`src/rtl/segdecode_pkg.sv`:
```
// Shared definitions for the SegDecode SPI initiator: FSM states, frame
// field positions, frame length and a frame composition helper.
package segdecode_pkg;

    typedef enum logic [2:0] {
        ST_IDLE     = 3'd0,
        ST_SETUP    = 3'd1,
        ST_SHIFT_LO = 3'd2,
        ST_SHIFT_HI = 3'd3,
        ST_HOLD     = 3'd4,
        ST_SETTLE   = 3'd5
    } seg_state_e;

    localparam int COL_MSB = 7;
    localparam int COL_LSB = 6;
    localparam int SCR_MSB = 5;
    localparam int SCR_LSB = 4;
    localparam int DIG_MSB = 3;
    localparam int DIG_LSB = 0;

    localparam int PHASES_PER_FRAME = 19;
    localparam int DEFAULT_CLK_DIV  = 4;

    // Builds a command frame from keypad column, screen select and hex digit.
    function automatic logic [7:0] compose_frame(input logic [1:0] col,
                                                 input logic [1:0] scr,
                                                 input logic [3:0] dig);
        logic [7:0] frame;
        frame                  = 8'h00;
        frame[COL_MSB:COL_LSB] = col;
        frame[SCR_MSB:SCR_LSB] = scr;
        frame[DIG_MSB:DIG_LSB] = dig;
        return frame;
    endfunction

endpackage

```
`src/rtl/segdecode_autoscan.sv`:
```
// Autoscan helper: walks the four screens/columns, composes the frame for
// the current index and records the keypad result of each scan frame.
// Only instantiated when SEGDECODE_AUTOSCAN_EN is defined.
module segdecode_autoscan
    import segdecode_pkg::*;
(
    input  logic        clk,
    input  logic        rst,
    input  logic        scan_en,
    input  logic [15:0] digits,
    input  logic        scan_accept,
    input  logic        done,
    input  logic        key_n,
    output logic        scan_req,
    output logic [7:0]  scan_byte,
    output logic [3:0]  key_state
);

    logic [1:0] idx_r;
    logic       pending_r;
    logic [3:0] key_state_r;
    logic       frame_done_s;
    logic [1:0] idx_s;
    logic [3:0] digit_s;

    // A scan frame finishing advances the index in the same cycle, so a frame
    // accepted on the done cycle already uses the next index.
    always_comb begin
        frame_done_s = done & pending_r;
        if (frame_done_s) begin
            idx_s = idx_r + 2'd1;
        end else begin
            idx_s = idx_r;
        end
    end

    // Select the hex digit belonging to the index being issued.
    always_comb begin
        digit_s = 4'h0;
        case (idx_s)
            2'd0:    digit_s = digits[3:0];
            2'd1:    digit_s = digits[7:4];
            2'd2:    digit_s = digits[11:8];
            2'd3:    digit_s = digits[15:12];
            default: digit_s = 4'h0;
        endcase
    end

    assign scan_req  = scan_en;
    assign scan_byte = compose_frame(idx_s, idx_s, digit_s);
    assign key_state = key_state_r;

    // Index, in-flight flag and pressed-key capture (active-high pressed).
    always_ff @(posedge clk or posedge rst) begin
        if (rst) begin
            idx_r       <= 2'd0;
            pending_r   <= 1'b0;
            key_state_r <= 4'h0;
        end else begin
            idx_r <= idx_s;
            if (frame_done_s) begin
                key_state_r[idx_r] <= ~key_n;
            end
            if (scan_accept) begin
                pending_r <= 1'b1;
            end else if (frame_done_s) begin
                pending_r <= 1'b0;
            end
        end
    end

endmodule

```
`src/rtl/segdecode_spi_master.sv`:
```
// SPI initiator for the SegDecode display/keypad chip. Sends one 8-bit
// frame MSB-first framed by en, then samples the keypad return on miso.
// Optional feature macro: SEGDECODE_AUTOSCAN_EN (adds the screen scanner).
module segdecode_spi_master
    import segdecode_pkg::*;
#(
    parameter int CLK_DIV = DEFAULT_CLK_DIV
) (
    input  logic       clk,
    input  logic       rst,
    input  logic       start,
    input  logic [7:0] tx_byte,
    output logic       busy,
    output logic       done,
    output logic       key_n,
    output logic       sck,
    output logic       mosi,
    output logic       en,
    input  logic       miso
`ifdef SEGDECODE_AUTOSCAN_EN
    ,
    input  logic        scan_en,
    input  logic [15:0] digits,
    output logic [3:0]  key_state
`endif
);

    localparam logic [7:0] PHASE_LAST = 8'(CLK_DIV - 1);

    seg_state_e state_r, state_s;
    logic [7:0] phase_r, phase_s;
    logic [6:0] shift_r, shift_s;
    logic [2:0] bitcnt_r, bitcnt_s;
    logic       sck_r, sck_s;
    logic       mosi_r, mosi_s;
    logic       en_r, en_s;
    logic       busy_r, busy_s;
    logic       done_r, done_s;
    logic       key_n_r, key_n_s;
    logic       phase_last_s;
    logic       accept_s;
    logic [7:0] accept_byte_s;

`ifdef SEGDECODE_AUTOSCAN_EN
    logic       scan_req_s;
    logic [7:0] scan_byte_s;
    logic       scan_accept_s;

    segdecode_autoscan u_autoscan (
        .clk         (clk),
        .rst         (rst),
        .scan_en     (scan_en),
        .digits      (digits),
        .scan_accept (scan_accept_s),
        .done        (done_r),
        .key_n       (key_n_r),
        .scan_req    (scan_req_s),
        .scan_byte   (scan_byte_s),
        .key_state   (key_state)
    );
`endif

    assign phase_last_s = (phase_r == PHASE_LAST);

    // Frame acceptance in IDLE; an external start beats a scan request.
    always_comb begin
        accept_s      = 1'b0;
        accept_byte_s = tx_byte;
`ifdef SEGDECODE_AUTOSCAN_EN
        scan_accept_s = 1'b0;
`endif
        if (state_r == ST_IDLE) begin
            if (start) begin
                accept_s      = 1'b1;
                accept_byte_s = tx_byte;
            end
`ifdef SEGDECODE_AUTOSCAN_EN
            else if (scan_req_s) begin
                accept_s      = 1'b1;
                accept_byte_s = scan_byte_s;
                scan_accept_s = 1'b1;
            end
`endif
            else begin
                accept_s = 1'b0;
            end
        end else begin
            accept_s = 1'b0;
        end
    end

    // Single phase counter: every non-IDLE state lasts CLK_DIV cycles.
    always_comb begin
        if (state_r == ST_IDLE) begin
            phase_s = 8'd0;
        end else if (phase_last_s) begin
            phase_s = 8'd0;
        end else begin
            phase_s = phase_r + 8'd1;
        end
    end

    // Next state and next values of the registered SPI outputs.
    always_comb begin
        state_s  = state_r;
        shift_s  = shift_r;
        bitcnt_s = bitcnt_r;
        sck_s    = sck_r;
        mosi_s   = mosi_r;
        en_s     = en_r;
        busy_s   = busy_r;
        done_s   = 1'b0;
        key_n_s  = key_n_r;
        case (state_r)
            ST_IDLE: begin
                if (accept_s) begin
                    shift_s  = accept_byte_s[6:0];
                    mosi_s   = accept_byte_s[7];
                    bitcnt_s = 3'd7;
                    en_s     = 1'b1;
                    busy_s   = 1'b1;
                    sck_s    = 1'b0;
                    state_s  = ST_SETUP;
                end else begin
                    state_s = ST_IDLE;
                end
            end
            ST_SETUP: begin
                if (phase_last_s) begin
                    state_s = ST_SHIFT_LO;
                end else begin
                    state_s = ST_SETUP;
                end
            end
            ST_SHIFT_LO: begin
                if (phase_last_s) begin
                    sck_s   = 1'b1;
                    state_s = ST_SHIFT_HI;
                end else begin
                    state_s = ST_SHIFT_LO;
                end
            end
            ST_SHIFT_HI: begin
                if (phase_last_s) begin
                    sck_s = 1'b0;
                    if (bitcnt_r == 3'd0) begin
                        state_s = ST_HOLD;
                    end else begin
                        mosi_s   = shift_r[6];
                        shift_s  = {shift_r[5:0], 1'b0};
                        bitcnt_s = bitcnt_r - 3'd1;
                        state_s  = ST_SHIFT_LO;
                    end
                end else begin
                    state_s = ST_SHIFT_HI;
                end
            end
            ST_HOLD: begin
                if (phase_last_s) begin
                    en_s    = 1'b0;
                    state_s = ST_SETTLE;
                end else begin
                    state_s = ST_HOLD;
                end
            end
            ST_SETTLE: begin
                if (phase_last_s) begin
                    key_n_s = miso;
                    done_s  = 1'b1;
                    busy_s  = 1'b0;
                    mosi_s  = 1'b0;
                    state_s = ST_IDLE;
                end else begin
                    state_s = ST_SETTLE;
                end
            end
            default: begin
                state_s = ST_IDLE;
                sck_s   = 1'b0;
                mosi_s  = 1'b0;
                en_s    = 1'b0;
                busy_s  = 1'b0;
            end
        endcase
    end

    // State and output registers; reset returns the bus to idle immediately.
    always_ff @(posedge clk or posedge rst) begin
        if (rst) begin
            state_r  <= ST_IDLE;
            phase_r  <= 8'd0;
            shift_r  <= 7'd0;
            bitcnt_r <= 3'd0;
            sck_r    <= 1'b0;
            mosi_r   <= 1'b0;
            en_r     <= 1'b0;
            busy_r   <= 1'b0;
            done_r   <= 1'b0;
            key_n_r  <= 1'b1;
        end else begin
            state_r  <= state_s;
            phase_r  <= phase_s;
            shift_r  <= shift_s;
            bitcnt_r <= bitcnt_s;
            sck_r    <= sck_s;
            mosi_r   <= mosi_s;
            en_r     <= en_s;
            busy_r   <= busy_s;
            done_r   <= done_s;
            key_n_r  <= key_n_s;
        end
    end

    assign sck   = sck_r;
    assign mosi  = mosi_r;
    assign en    = en_r;
    assign busy  = busy_r;
    assign done  = done_r;
    assign key_n = key_n_r;

endmodule

```
`config.mk`:
```
export PLATFORM = ihp-sg13g2
export DESIGN_NAME = segdecode_spi_master
export DESIGN_NICKNAME = d
export VERILOG_FILES = /design/src/rtl/segdecode_pkg.sv /design/src/rtl/segdecode_autoscan.sv /design/src/rtl/segdecode_spi_master.sv
export SDC_FILE = /design/constraint.sdc
export NUM_CORES = 1
export LEC_CHECK = 0
export ABC_AREA = 1
export BUFFER_PORTS_ARGS = -buffer_cell sg13g2_buf_2
export CAP_MARGIN = 20
export CORE_UTILIZATION = 57
export CTS_CLUSTER_SIZE = 5
export DETAILED_ROUTE_END_ITERATION = 8
export PLACE_DENSITY = 0.76
export SYNTH_ARGS = -nofsm -noshare
export SYNTH_HDL_FRONTEND = slang
export SYNTH_SLANG_ARGS = --single-unit
```
`constraint.sdc`:
```
create_clock -name clk -period 1.4 [get_ports clk]
set_input_delay 0.28 -clock clk [delete_from_list [all_inputs] [get_ports clk]]
set_output_delay 0.28 -clock clk [all_outputs]
set_load 0.02 [all_outputs]
```
==> out/results.tsv, run 1 <==
metric	value	unit
slowest stage cell, crit path	sg13g2_dfrbpq_1	
path type of the worst setup path	reg2reg	
hold-critical path depth	3	
number of antenna violations at the first check in global routing	0	
Worst path max stage delay	0.22	ns
max-slew violation total from the final report	0	
buffer cell driving the clock tree root	sg13g2_buf_2	
fraction of synthesized area in multiplexers	4.222	%
final clock period utilization by the worst path	88.96	%
Relative slew margins	89.84	%
total standard cell area after synthesis	2578	sq um
clock tree buffer depth	2	
Slew @ Worst Pin	0.2548	ns
warnings from Yosys	1	
critical path startpoint category	flip-flop	
most common flop cell mapped by yosys	sg13g2_dfrbpq_1	
type of the most critical hold path	in2reg	
crit path time final	1.245	ns
mean post-synth cell area	14.82	sq um
post-placement worst setup slack	0.1194	ns
vertical extent of the die	102.3	um
Crit path top cell by count	sg13g2_nand2_1	
synthesized net count	186	
per-cell via count in the routed design	5.882	
net switching power	819.2	uW
max-fanout violation count	0	
overall overflow remaining after global route	0	
maximum net fanout on the critical path	8	
placer congestion estimate	0.4819	
Pwr Density	957.0	nW/um^2
later-pin clock latency in the skew report	0.20	ns
count of buffers from port buffering	17	
post-synthesis cell type count	23	
Hold Violations, Final	0	
result of the run	finished clean	
required time reported for the critical path endpoint	1.48	ns
setup TNS after final layout	0	ns
Die Area	10460	sq um
hold endpoint	key_n	
Final WS setup	0.1545	ns
area occupied by multi-input gates	1090	sq um
dominant combinational cell family by area after synthesis	simple AND/OR/NAND/NOR gates	
worst-case clock skew	0.006633	ns
register-to-register path setup slack	0.15	ns
count of maximum capacitance violations	0	
Internal Dissipation	1883	uW
static leakage	0.1013	uW
cell family contributing the most delay on the critical path	simple AND/OR/NAND/NOR gates	
final total power	2702	uW
HPWL after detailed placement	3.249	mm
gr usage total	5.778	%
Worst Path Buf+Inv	2	
WL per Instance	19.96	um
synthesized-area fraction occupied by xor and xnor cells	0	%
count of buffers added by post-CTS timing repair for setup	0	
area of the placeable core	4287	sq um
Initial Utilization	60.14	%
switching power as a share of total power	30.32	%
Post-route DRC	0	
setup repair after global routing missed its margin	false	
iteration count of the initial detailed-routing pass	4	
total number of vias	1200	
worst IR drop on VDD	6.382	mV
gate count of the mapped netlist	174	
cells traversed along the worst timing path	nand2_2 > inv_1 > nand2_1 > nor2_1 > nor2b_1 > nor3_2 > buf_2 > nand3_1 > nand2_1	
vias in the first global route	1211	
max frequency	802.9	MHz
number of tap cells added at floorplan	0	
cell count of the worst reg-to-reg path	9	
clock slew seen by the registers of the worst setup and hold paths	0.07	ns
# resized after CTS	0	
number of clock buffers inserted by TritonCTS	5	
layout filler cell count	236	
hold_buf cts	0	
Die W	102.3	um
worst hold start	miso	
post-layout instance area	2823	sq um
reg2reg start	phase_r[0]	
cell count along the critical path	9	
kind of end point of the critical path	flip-flop	
IO Count	18	
Crit path arrival time	1.33	ns
net total in the final layout	217	
sinks on the clock net	27	
fraction of the mapped netlist area in simple logic gates	32.86	%
Total Wirelength	4.071	mm
maximum number of pins on one net before global-route repair	9	
part of the Yosys area used for sequential elements	51.30	%
sequential cell area	1323	sq um
compound-cell area share of the yosys netlist	5.206	%
# diodes	0	
Comb pwr share	34.4	%
core occupancy in the finished layout	65.85	%
R2R Path End	shift_r[5]	
final count of negative-setup-slack endpoints	0	
DRC violation total after the first TritonRoute iteration	72	
clock tree from TritonCTS	built	
part of the total power dissipated in sequential elements	57.3	%
Cell Area, Placed	2767	sq um
area added between synthesis and finish	9.501	%
ratio of cells with drive above 1 in the final layout	15.69	%
antenna-violating nets left	0	
Yosys reg bits	27	
wire length of the first global-routing pass	6.876	mm
# rows	17	
Clock power frac	8.3	%
H-Tree Depth	2	
## kinds of logic (layout without fill, tap and decap cells)
family,after synthesis,in the layout
AO/OA/AOI/OAI,14,14
buffers and inverters,25,55
flip-flops,27,27
multiplexers,6,6
AND/OR/NAND/NOR,102,102
## worst max-delay path by stage
stage                        endpoint  slack [ns]        from
after global placement     shift_r[2]        0.17  phase_r[0]
after global routing       shift_r[4]        0.03  state_r[2]
after floorplan           bitcnt_r[1]        0.41  state_r[0]
final                      shift_r[5]        0.15  phase_r[0]
after detailed placement   shift_r[2]        0.12  state_r[2]
after CTS                  shift_r[4]        0.08  state_r[2]
## cell usage in the layout, fill, tap and decap left out
cell type,Yosys,final
sg13g2_nand2_1,42,42
sg13g2_dfrbpq_1,27,27
sg13g2_buf_2,1,24
sg13g2_nor2_1,20,20
sg13g2_inv_1,20,20
sg13g2_nand3_1,15,15
sg13g2_buf_1,0,8
sg13g2_o21ai_1,7,7
sg13g2_nor3_1,7,7
sg13g2_mux2_1,6,6
sg13g2_nor2b_1,5,5
sg13g2_a21oi_1,5,5
sg13g2_nand2_2,2,2
sg13g2_inv_2,1,2
sg13g2_nor3_2,2,2
sg13g2_nand4_1,2,2
sg13g2_nand2b_1,2,2
sg13g2_nor4_1,2,2
sg13g2_nand3b_1,2,2
sg13g2_nor2_2,1,1
sg13g2_inv_4,1,1
sg13g2_a221oi_1,1,1
sg13g2_a22oi_1,1,1
## registers in the layout, indices dropped and copies added, names as in the netlist
register / cells
shift_r: 7
busy: 1
bitcnt_r: 3
phase_r: 8
key_n: 1
done: 1
en: 1
sck: 1
mosi: 1
state_r: 3
## synthesized netlist by cell type, types with 5 or more instances
master / number / area, sq um
sg13g2_nand2_1: 42 / 304.8
sg13g2_dfrbpq_1: 27 / 1323
sg13g2_inv_1: 20 / 108.9
sg13g2_nor2_1: 20 / 145.2
sg13g2_nand3_1: 15 / 136.1
sg13g2_nor3_1: 7 / 63.50
sg13g2_o21ai_1: 7 / 63.50
sg13g2_mux2_1: 6 / 108.9
sg13g2_a21oi_1: 5 / 45.36
sg13g2_nor2b_1: 5 / 45.36
## worst reg2reg max path, stage delays in order, from the launching register on
cell	delay, ns
sg13g2_dfrbpq_1	0.22
sg13g2_nand2_2	0.08
sg13g2_inv_1	0.11
sg13g2_nand2_1	0.07
sg13g2_nor2_1	0.11
sg13g2_nor2b_1	0.10
sg13g2_nor3_2	0.14
sg13g2_buf_2	0.16
sg13g2_nand3_1	0.10
sg13g2_nand2_1	0.06
## power by group through the flow
stage	logic [uW]	registers, uW	clock network, uW
5_1_grt	1050	1570	259
6_report	930	1550	223
2_1_floorplan	703	1570	0
3_5_place_dp	913	1570	0
4_1_cts	920	1550	231
3_3_place_gp	886	1560	0
## layer usage
metal | global-route usage, % | wire (um) | up-vias | part of all wire, %
Metal5 | 0 | 0 | - | 0
Metal4 | 0 | 126 | 0 | 3.1
Metal3 | 8.976 | 1842 | 23 | 45
Metal2 | 14.96 | 2103 | 532 | 52
Metal1 | - | - | 645 | -
## cell type report
cell class / instances / area share [%]
sequential: 27 / 46.85
inverter: 22 / 4.563
multi-input combinational: 122 / 38.62
timing repair buffer: 27 / 8.162
clock buffer: 5 / 1.607
clock inverter: 1 / 0.1928
## stage by stage
| step | hold slack [ns] | std cells |
|---|---|---|
| 2_1_floorplan | 0.2590 | 174 |
| 3_3_place_gp | 0.2693 | 198 |
| 3_5_place_dp | 0.2758 | 198 |
| 4_1_cts | 0.2590 | 204 |
| 5_1_grt | 0.2552 | 204 |
| 6_report | 0.2688 | 204 |
Power figures use the tool's default switching activity.
==> run 2, diff against run 1 <==
- REMOVE_ABC_BUFFERS: unset -> 1
==> run 2 against run 1 <==
Final cell count rose by 2.5%. Worst setup slack got worse by 0.028 ns. Non-clock buffer count rose by 5. Cell area rose by 1.3%. Largest power group unchanged. Highest routed layer unchanged.
==> out/results.tsv, run 2 (synthesis gave the netlist of run 1 again) <==
metric	value	unit	change
count of buffers from port buffering	17		unchanged
clock slew seen by the registers of the worst setup and hold paths	0.07	ns	about the same
static leakage	0.09947	uW	was 0.1013 uW
Post-route DRC	0		unchanged
number of tap cells added at floorplan	0		unchanged
type of the most critical hold path	in2reg		unchanged
gr usage total	5.738	%	was 5.778%
clock tree from TritonCTS	built		unchanged
area added between synthesis and finish	10.91	%	was 9.501%
part of the total power dissipated in sequential elements	56.7	%	was 57.3%
slowest stage cell, crit path	sg13g2_dfrbpq_1		unchanged
area occupied by multi-input gates	1090	sq um	unchanged
total number of vias	1188		was 1200
clock tree buffer depth	2		unchanged
# diodes	0		unchanged
core occupancy in the finished layout	66.69	%	was 65.85%
maximum net fanout on the critical path	7		was 8
final count of negative-setup-slack endpoints	0		unchanged
post-layout instance area	2859	sq um	was 2823 sq um
Worst Path Buf+Inv	5		was 2
Comb pwr share	34.9	%	was 34.4%
WL per Instance	19.70	um	was 19.96 um
layout filler cell count	230		was 236
Slew @ Worst Pin	0.2665	ns	was 0.2548 ns
worst IR drop on VDD	10.18	mV	was 6.382 mV
buffer cell driving the clock tree root	sg13g2_buf_2		unchanged
Internal Dissipation	1911	uW	was 1883 uW
leading registers by flop count	phase_r (8), shift_r (7)		unchanged
register name with the most flops	phase_r		unchanged
flip-flop count of the largest register, all copies and words added	8		unchanged
most frequent standard cell in the layout excluding fill and tap cells	sg13g2_nand2_1		unchanged
required time reported for the critical path endpoint	1.49	ns	was 1.48 ns
Initial Utilization	60.14	%	unchanged
ratio of cells with drive above 1 in the final layout	15.31	%	was 15.69%
Pwr Density	961.1	nW/um^2	was 957.0 nW/um^2
net switching power	837.3	uW	was 819.2 uW
max frequency	785.6	MHz	was 802.9 MHz
iteration count of the initial detailed-routing pass	4		unchanged
cell total after placement	198		unchanged
count of maximum capacitance violations	0		unchanged
Final WS setup	0.1270	ns	was 0.1545 ns
register-to-register path setup slack	0.13	ns	was 0.15 ns
number of antenna violations at the first check in global routing	0		unchanged
later-pin clock latency in the skew report	0.21	ns	was 0.20 ns
DRC violation total after the first TritonRoute iteration	78		was 72
Crit path arrival time	1.37	ns	was 1.33 ns
Total Wirelength	4.117	mm	was 4.071 mm
cells traversed along the worst timing path	inv_2 > nand2_1 > nor2_2 > inv_1 > nor2_1 > inv_1 > nand4_1 > buf_2 > buf_2 > nand2_1 > nand2_1		was nand2_2 > inv_1 > nand2_1 > nor2_1 > nor2b_1 > nor3_2 > buf_2 > nand3_1 > nand2_1
overall overflow remaining after global route	0		unchanged
result of the run	finished clean		unchanged
Hold Violations, Final	0		unchanged
kind of end point of the critical path	flip-flop		unchanged
critical path startpoint category	flip-flop		unchanged
Relative slew margins	89.37	%	was 89.84%
area of the placeable core	4287	sq um	unchanged
IO Count	18		unchanged
Worst path max stage delay	0.24	ns	was 0.22 ns
most used cells in the layout excluding fill and tap cells	sg13g2_nand2_1 (42), sg13g2_dfrbpq_1 (26), sg13g2_buf_2 (24), sg13g2_inv_1 (21), sg13g2_nor2_1 (20)		was sg13g2_nand2_1 (42), sg13g2_dfrbpq_1 (27), sg13g2_buf_2 (24), sg13g2_nor2_1 (20), sg13g2_inv_1 (20)
final clock period utilization by the worst path	90.93	%	was 88.96%
per-cell via count in the routed design	5.684		was 5.882
HPWL after detailed placement	3.199	mm	was 3.249 mm
cell family contributing the most delay on the critical path	buffers and inverters		was simple AND/OR/NAND/NOR gates
Cell Area, Placed	2769	sq um	was 2767 sq um
net total in the final layout	222		was 217
Die W	102.3	um	unchanged
vias in the first global route	1156		was 1211
# rows	17		unchanged
antenna-violating nets left	0		unchanged
max-slew violation total from the final report	0		unchanged
sinks on the clock net	27		unchanged
non-filler cells, final	209		was 204
setup repair after global routing missed its margin	false		unchanged
switching power as a share of total power	30.47	%	was 30.32%
hold_buf cts	0		unchanged
vertical extent of the die	102.3	um	unchanged
Crit path top cell by count	sg13g2_nand2_1		unchanged
crit path time final	1.273	ns	was 1.245 ns
setup TNS after final layout	0	ns	unchanged
max-fanout violation count	0		unchanged
maximum number of pins on one net before global-route repair	9		unchanged
Clock power frac	8.4	%	was 8.3%
number of clock buffers inserted by TritonCTS	5		unchanged
Die Area	10460	sq um	unchanged
H-Tree Depth	2		unchanged
post-placement worst setup slack	0.08998	ns	was 0.1194 ns
sequential cell area	1325	sq um	was 1323 sq um
worst-case clock skew	0.005721	ns	was 0.006633 ns
wire length of the first global-routing pass	6.667	mm	was 6.876 mm
placer congestion estimate	0.4876		was 0.4819
path type of the worst setup path	reg2reg		unchanged
==> run 2: changes by cell type in the layout (fill, tap and decap cells not counted) <==
cell,previous run,this run
sg13g2_dfrbpq_2,0,1
sg13g2_buf_1,8,13
sg13g2_inv_1,20,21
sg13g2_inv_2,2,1
sg13g2_dfrbpq_1,27,26
==> run 2: routing by layer <==
layer	global-route usage, %	routed length (um)
Metal4	0	76
Metal3	9.113	1893
Metal5	0	0
Metal2	14.58	2146
==> run 2: worst reg2reg max path, delay by kind of cell, from the launching register on <==
kind	cells	stage delay (ns)
buffers and inverters	5	0.47
and+or+nand+nor	6	0.45
DFF	1	0.24
==> run 2: power by group through the flow <==
stage / registers, uW / logic, uW / clock network, uW
after floorplan: 1570 / 651 / 0
after global placement: 1570 / 888 / 0
after detailed placement: 1580 / 912 / 0
after CTS: 1560 / 912 / 237
after global routing: 1580 / 1080 / 264
final: 1560 / 960 / 230
==> run 2: area by class of cell <==
class                      instances  area share (%)
sequential                        27           46.32
multi-input combinational        122           38.13
timing repair buffer              32           9.327
inverter                          22           4.442
clock buffer                       5           1.586
clock inverter                     1          0.1904
==> run 2: path summary, 6_finish.rpt <==
kind,startpoint,end,depth (start not counted)
worst min register to register,phase_r[0],phase_r[0],1
worst max-delay path,state_r[2],shift_r[5],11
min in group asynchronous,rst,shift_r[6],2
max in group asynchronous,rst,phase_r[2],3
worst min-delay path,miso,key_n,3
worst max register to register,state_r[2],shift_r[5],11
==> run 2: repair_timing <==
action                                  4_1_cts  5_1_grt
endpoints found under the setup margin        0        7
gates resized for setup                       0        1
setup buffers                                 0        5
==> run 2: stage by stage <==
| step | hold WS (ns) | total power, uW |
|---|---|---|
| floorplan | 0.2590 | 2219 |
| global placement | 0.2695 | 2454 |
| detailed placement | 0.2749 | 2489 |
| CTS | 0.2520 | 2706 |
| global route | 0.2275 | 2923 |
| finish | 0.2593 | 2748 |
==> run 3, diff against run 2 <==
- CAP_MARGIN: 20 -> 15
- RECOVER_POWER: unset -> 50
==> run 3 against run 2 <==
Register-to-register slack barely moved. Wire length shrank 0.19%. Utilization decreased by 0.21 points. Non-clock buffer count unchanged. Clock-buffer cell count did not move. Sequential share of layout area increased by 0.15 points. Largest cell class unchanged. Largest power group unchanged.
==> out/results.tsv, run 3 (synthesis gave the netlist of run 1 again) <==
metric	value	unit	change
final count of negative-setup-slack endpoints	0		unchanged
# diodes	0		unchanged
DRC violation total after the first TritonRoute iteration	79		was 78
H-Tree Depth	2		unchanged
Crit path arrival time	1.36	ns	was 1.37 ns
net total in the final layout	222		unchanged
max-fanout violation count	0		unchanged
crit path time final	1.265	ns	was 1.273 ns
Slew @ Worst Pin	0.2895	ns	was 0.2665 ns
number of antenna violations at the first check in global routing	0		unchanged
register name with the most flops	phase_r		unchanged
Worst Path Buf+Inv	5		unchanged
per-cell via count in the routed design	5.670		was 5.684
slowest stage cell, crit path	sg13g2_dfrbpq_1		unchanged
hold_buf cts	0		unchanged
final clock period utilization by the worst path	90.35	%	was 90.93%
result of the run	finished clean		unchanged
static leakage	0.1001	uW	was 0.09947 uW
wire length of the first global-routing pass	6.667	mm	unchanged
flip-flop count of the largest register, all copies and words added	8		unchanged
iteration count of the initial detailed-routing pass	4		unchanged
Total Wirelength	4.109	mm	was 4.117 mm
Pwr Density	963.1	nW/um^2	was 961.1 nW/um^2
core occupancy in the finished layout	66.48	%	was 66.69%
maximum number of pins on one net before global-route repair	9		unchanged
clock tree buffer depth	2		unchanged
setup TNS after final layout	0	ns	unchanged
most used cells in the layout excluding fill and tap cells	sg13g2_nand2_1 (42), sg13g2_dfrbpq_1 (26), sg13g2_buf_2 (23), sg13g2_inv_1 (21), sg13g2_nor2_1 (20)		was sg13g2_nand2_1 (42), sg13g2_dfrbpq_1 (26), sg13g2_buf_2 (24), sg13g2_inv_1 (21), sg13g2_nor2_1 (20)
gr usage total	5.738	%	unchanged
vertical extent of the die	102.3	um	unchanged
IO Count	18		unchanged
cell family contributing the most delay on the critical path	buffers and inverters		unchanged
Worst path max stage delay	0.23	ns	was 0.24 ns
later-pin clock latency in the skew report	0.21	ns	about the same
area of the placeable core	4287	sq um	unchanged
clock tree from TritonCTS	built		unchanged
leading registers by flop count	phase_r (8), shift_r (7)		unchanged
number of clock buffers inserted by TritonCTS	5		unchanged
Hold Violations, Final	0		unchanged
count of maximum capacitance violations	0		unchanged
overall overflow remaining after global route	0		unchanged
Die Area	10460	sq um	unchanged
area added between synthesis and finish	10.56	%	was 10.91%
number of tap cells added at floorplan	0		unchanged
total number of vias	1185		was 1188
sinks on the clock net	27		unchanged
required time reported for the critical path endpoint	1.49	ns	about the same
Post-Route Hold Slack	0.2593	ns	about the same
most frequent standard cell in the layout excluding fill and tap cells	sg13g2_nand2_1		unchanged
Crit path top cell by count	sg13g2_nand2_1		unchanged
kind of end point of the critical path	flip-flop		unchanged
Die W	102.3	um	unchanged
ratio of cells with drive above 1 in the final layout	14.35	%	was 15.31%
type of the most critical hold path	in2reg		unchanged
setup repair after global routing missed its margin	false		unchanged
Initial Utilization	60.14	%	unchanged
cells traversed along the worst timing path	inv_2 > nand2_1 > nor2_2 > inv_1 > nor2_1 > inv_1 > nand4_1 > buf_2 > buf_2 > nand2_1 > nand2_1		unchanged
HPWL after detailed placement	3.199	mm	unchanged
antenna-violating nets left	0		unchanged
vias in the first global route	1156		unchanged
Post-route DRC	0		unchanged
max frequency	790.6	MHz	was 785.6 MHz
worst-case clock skew	0.005696	ns	was 0.005721 ns
Relative slew margins	88.45	%	was 89.37%
# rows	17		unchanged
clock slew seen by the registers of the worst setup and hold paths	0.07	ns	about the same
WL per Instance	19.66	um	was 19.70 um
count of buffers from port buffering	17		unchanged
worst IR drop on VDD	10.18	mV	about the same
placer congestion estimate	0.4876		unchanged
maximum net fanout on the critical path	7		unchanged
path type of the worst setup path	reg2reg		unchanged
max-slew violation total from the final report	0		unchanged
buffer cell driving the clock tree root	sg13g2_buf_2		unchanged
critical path startpoint category	flip-flop		unchanged
-- run 3: changes by cell type in the layout (fill, tap and decap cells not counted) --
cell	change
sg13g2_nor3_2	-1
sg13g2_buf_2	-1
sg13g2_nor3_1	+1
sg13g2_buf_1	+1
-- run 3: layer usage --
metal   track usage (%)  up-vias  wire, um
Metal1                -      653         -
Metal2            14.58      520      2143
Metal3            9.113       12      1889
Metal4                0        0        76
Metal5                0        -         0
-- run 3: cell type report --
| type | count | area (sq um) |
|---|---|---|
| fillers | 230 | 1437 |
| flip-flops and latches | 27 | 1325 |
| multi-input cells | 122 | 1083 |
| repair buffers | 32 | 264.9 |
| inverters | 22 | 127.0 |
| clock buffers | 5 | 45.36 |
| clock inverters | 1 | 5.443 |
-- run 3: stage by stage --
stage	std cells	setup WS, ns	total power (uW)	instance area [sq um]
6_report	209	0.1351	2745	2850
4_1_cts	204	0.08364	2706	2820
2_1_floorplan	171	0.09029	2219	2540
3_3_place_gp	198	0.1614	2454	2769
5_1_grt	209	0.01061	2920	2850
3_5_place_dp	198	0.08998	2489	2769
-- run 3: worst register-to-register path, stage by stage (launching register included) --
cell             delay [ns]
sg13g2_dfrbpq_1        0.23
sg13g2_inv_2           0.06
sg13g2_nand2_1         0.08
sg13g2_nor2_2          0.12
sg13g2_inv_1           0.11
sg13g2_nor2_1          0.11
sg13g2_inv_1           0.08
sg13g2_nand4_1         0.05
sg13g2_buf_2           0.10
sg13g2_buf_2           0.12
sg13g2_nand2_1         0.06
sg13g2_nand2_1         0.03
-- run 3: path summary, 6_finish.rpt --
check / startpoint / endpoint / slack [ns] / cells after the start
worst max-delay path: state_r[2] / shift_r[5] / 0.14 / 11
worst min-delay path: miso / key_n / 0.26 / 3
worst max register to register: state_r[2] / shift_r[5] / 0.14 / 11
worst min register to register: phase_r[0] / phase_r[0] / 0.29 / 1
max in group asynchronous: rst / phase_r[2] / 0.73 / 3
min in group asynchronous: rst / shift_r[6] / 0.37 / 2
-- run 3: power by group --
part / switching [uW] / internal [uW] / total [uW]
Combinational: 559 / 400 / 959
Clock: 155 / 74.3 / 230
Sequential: 120 / 1440 / 1560
-- run 3: repair_timing --
item	in CTS	in global routing
gates resized for setup	0	1
setup buffers	0	5
endpoints found under the setup margin	0	7
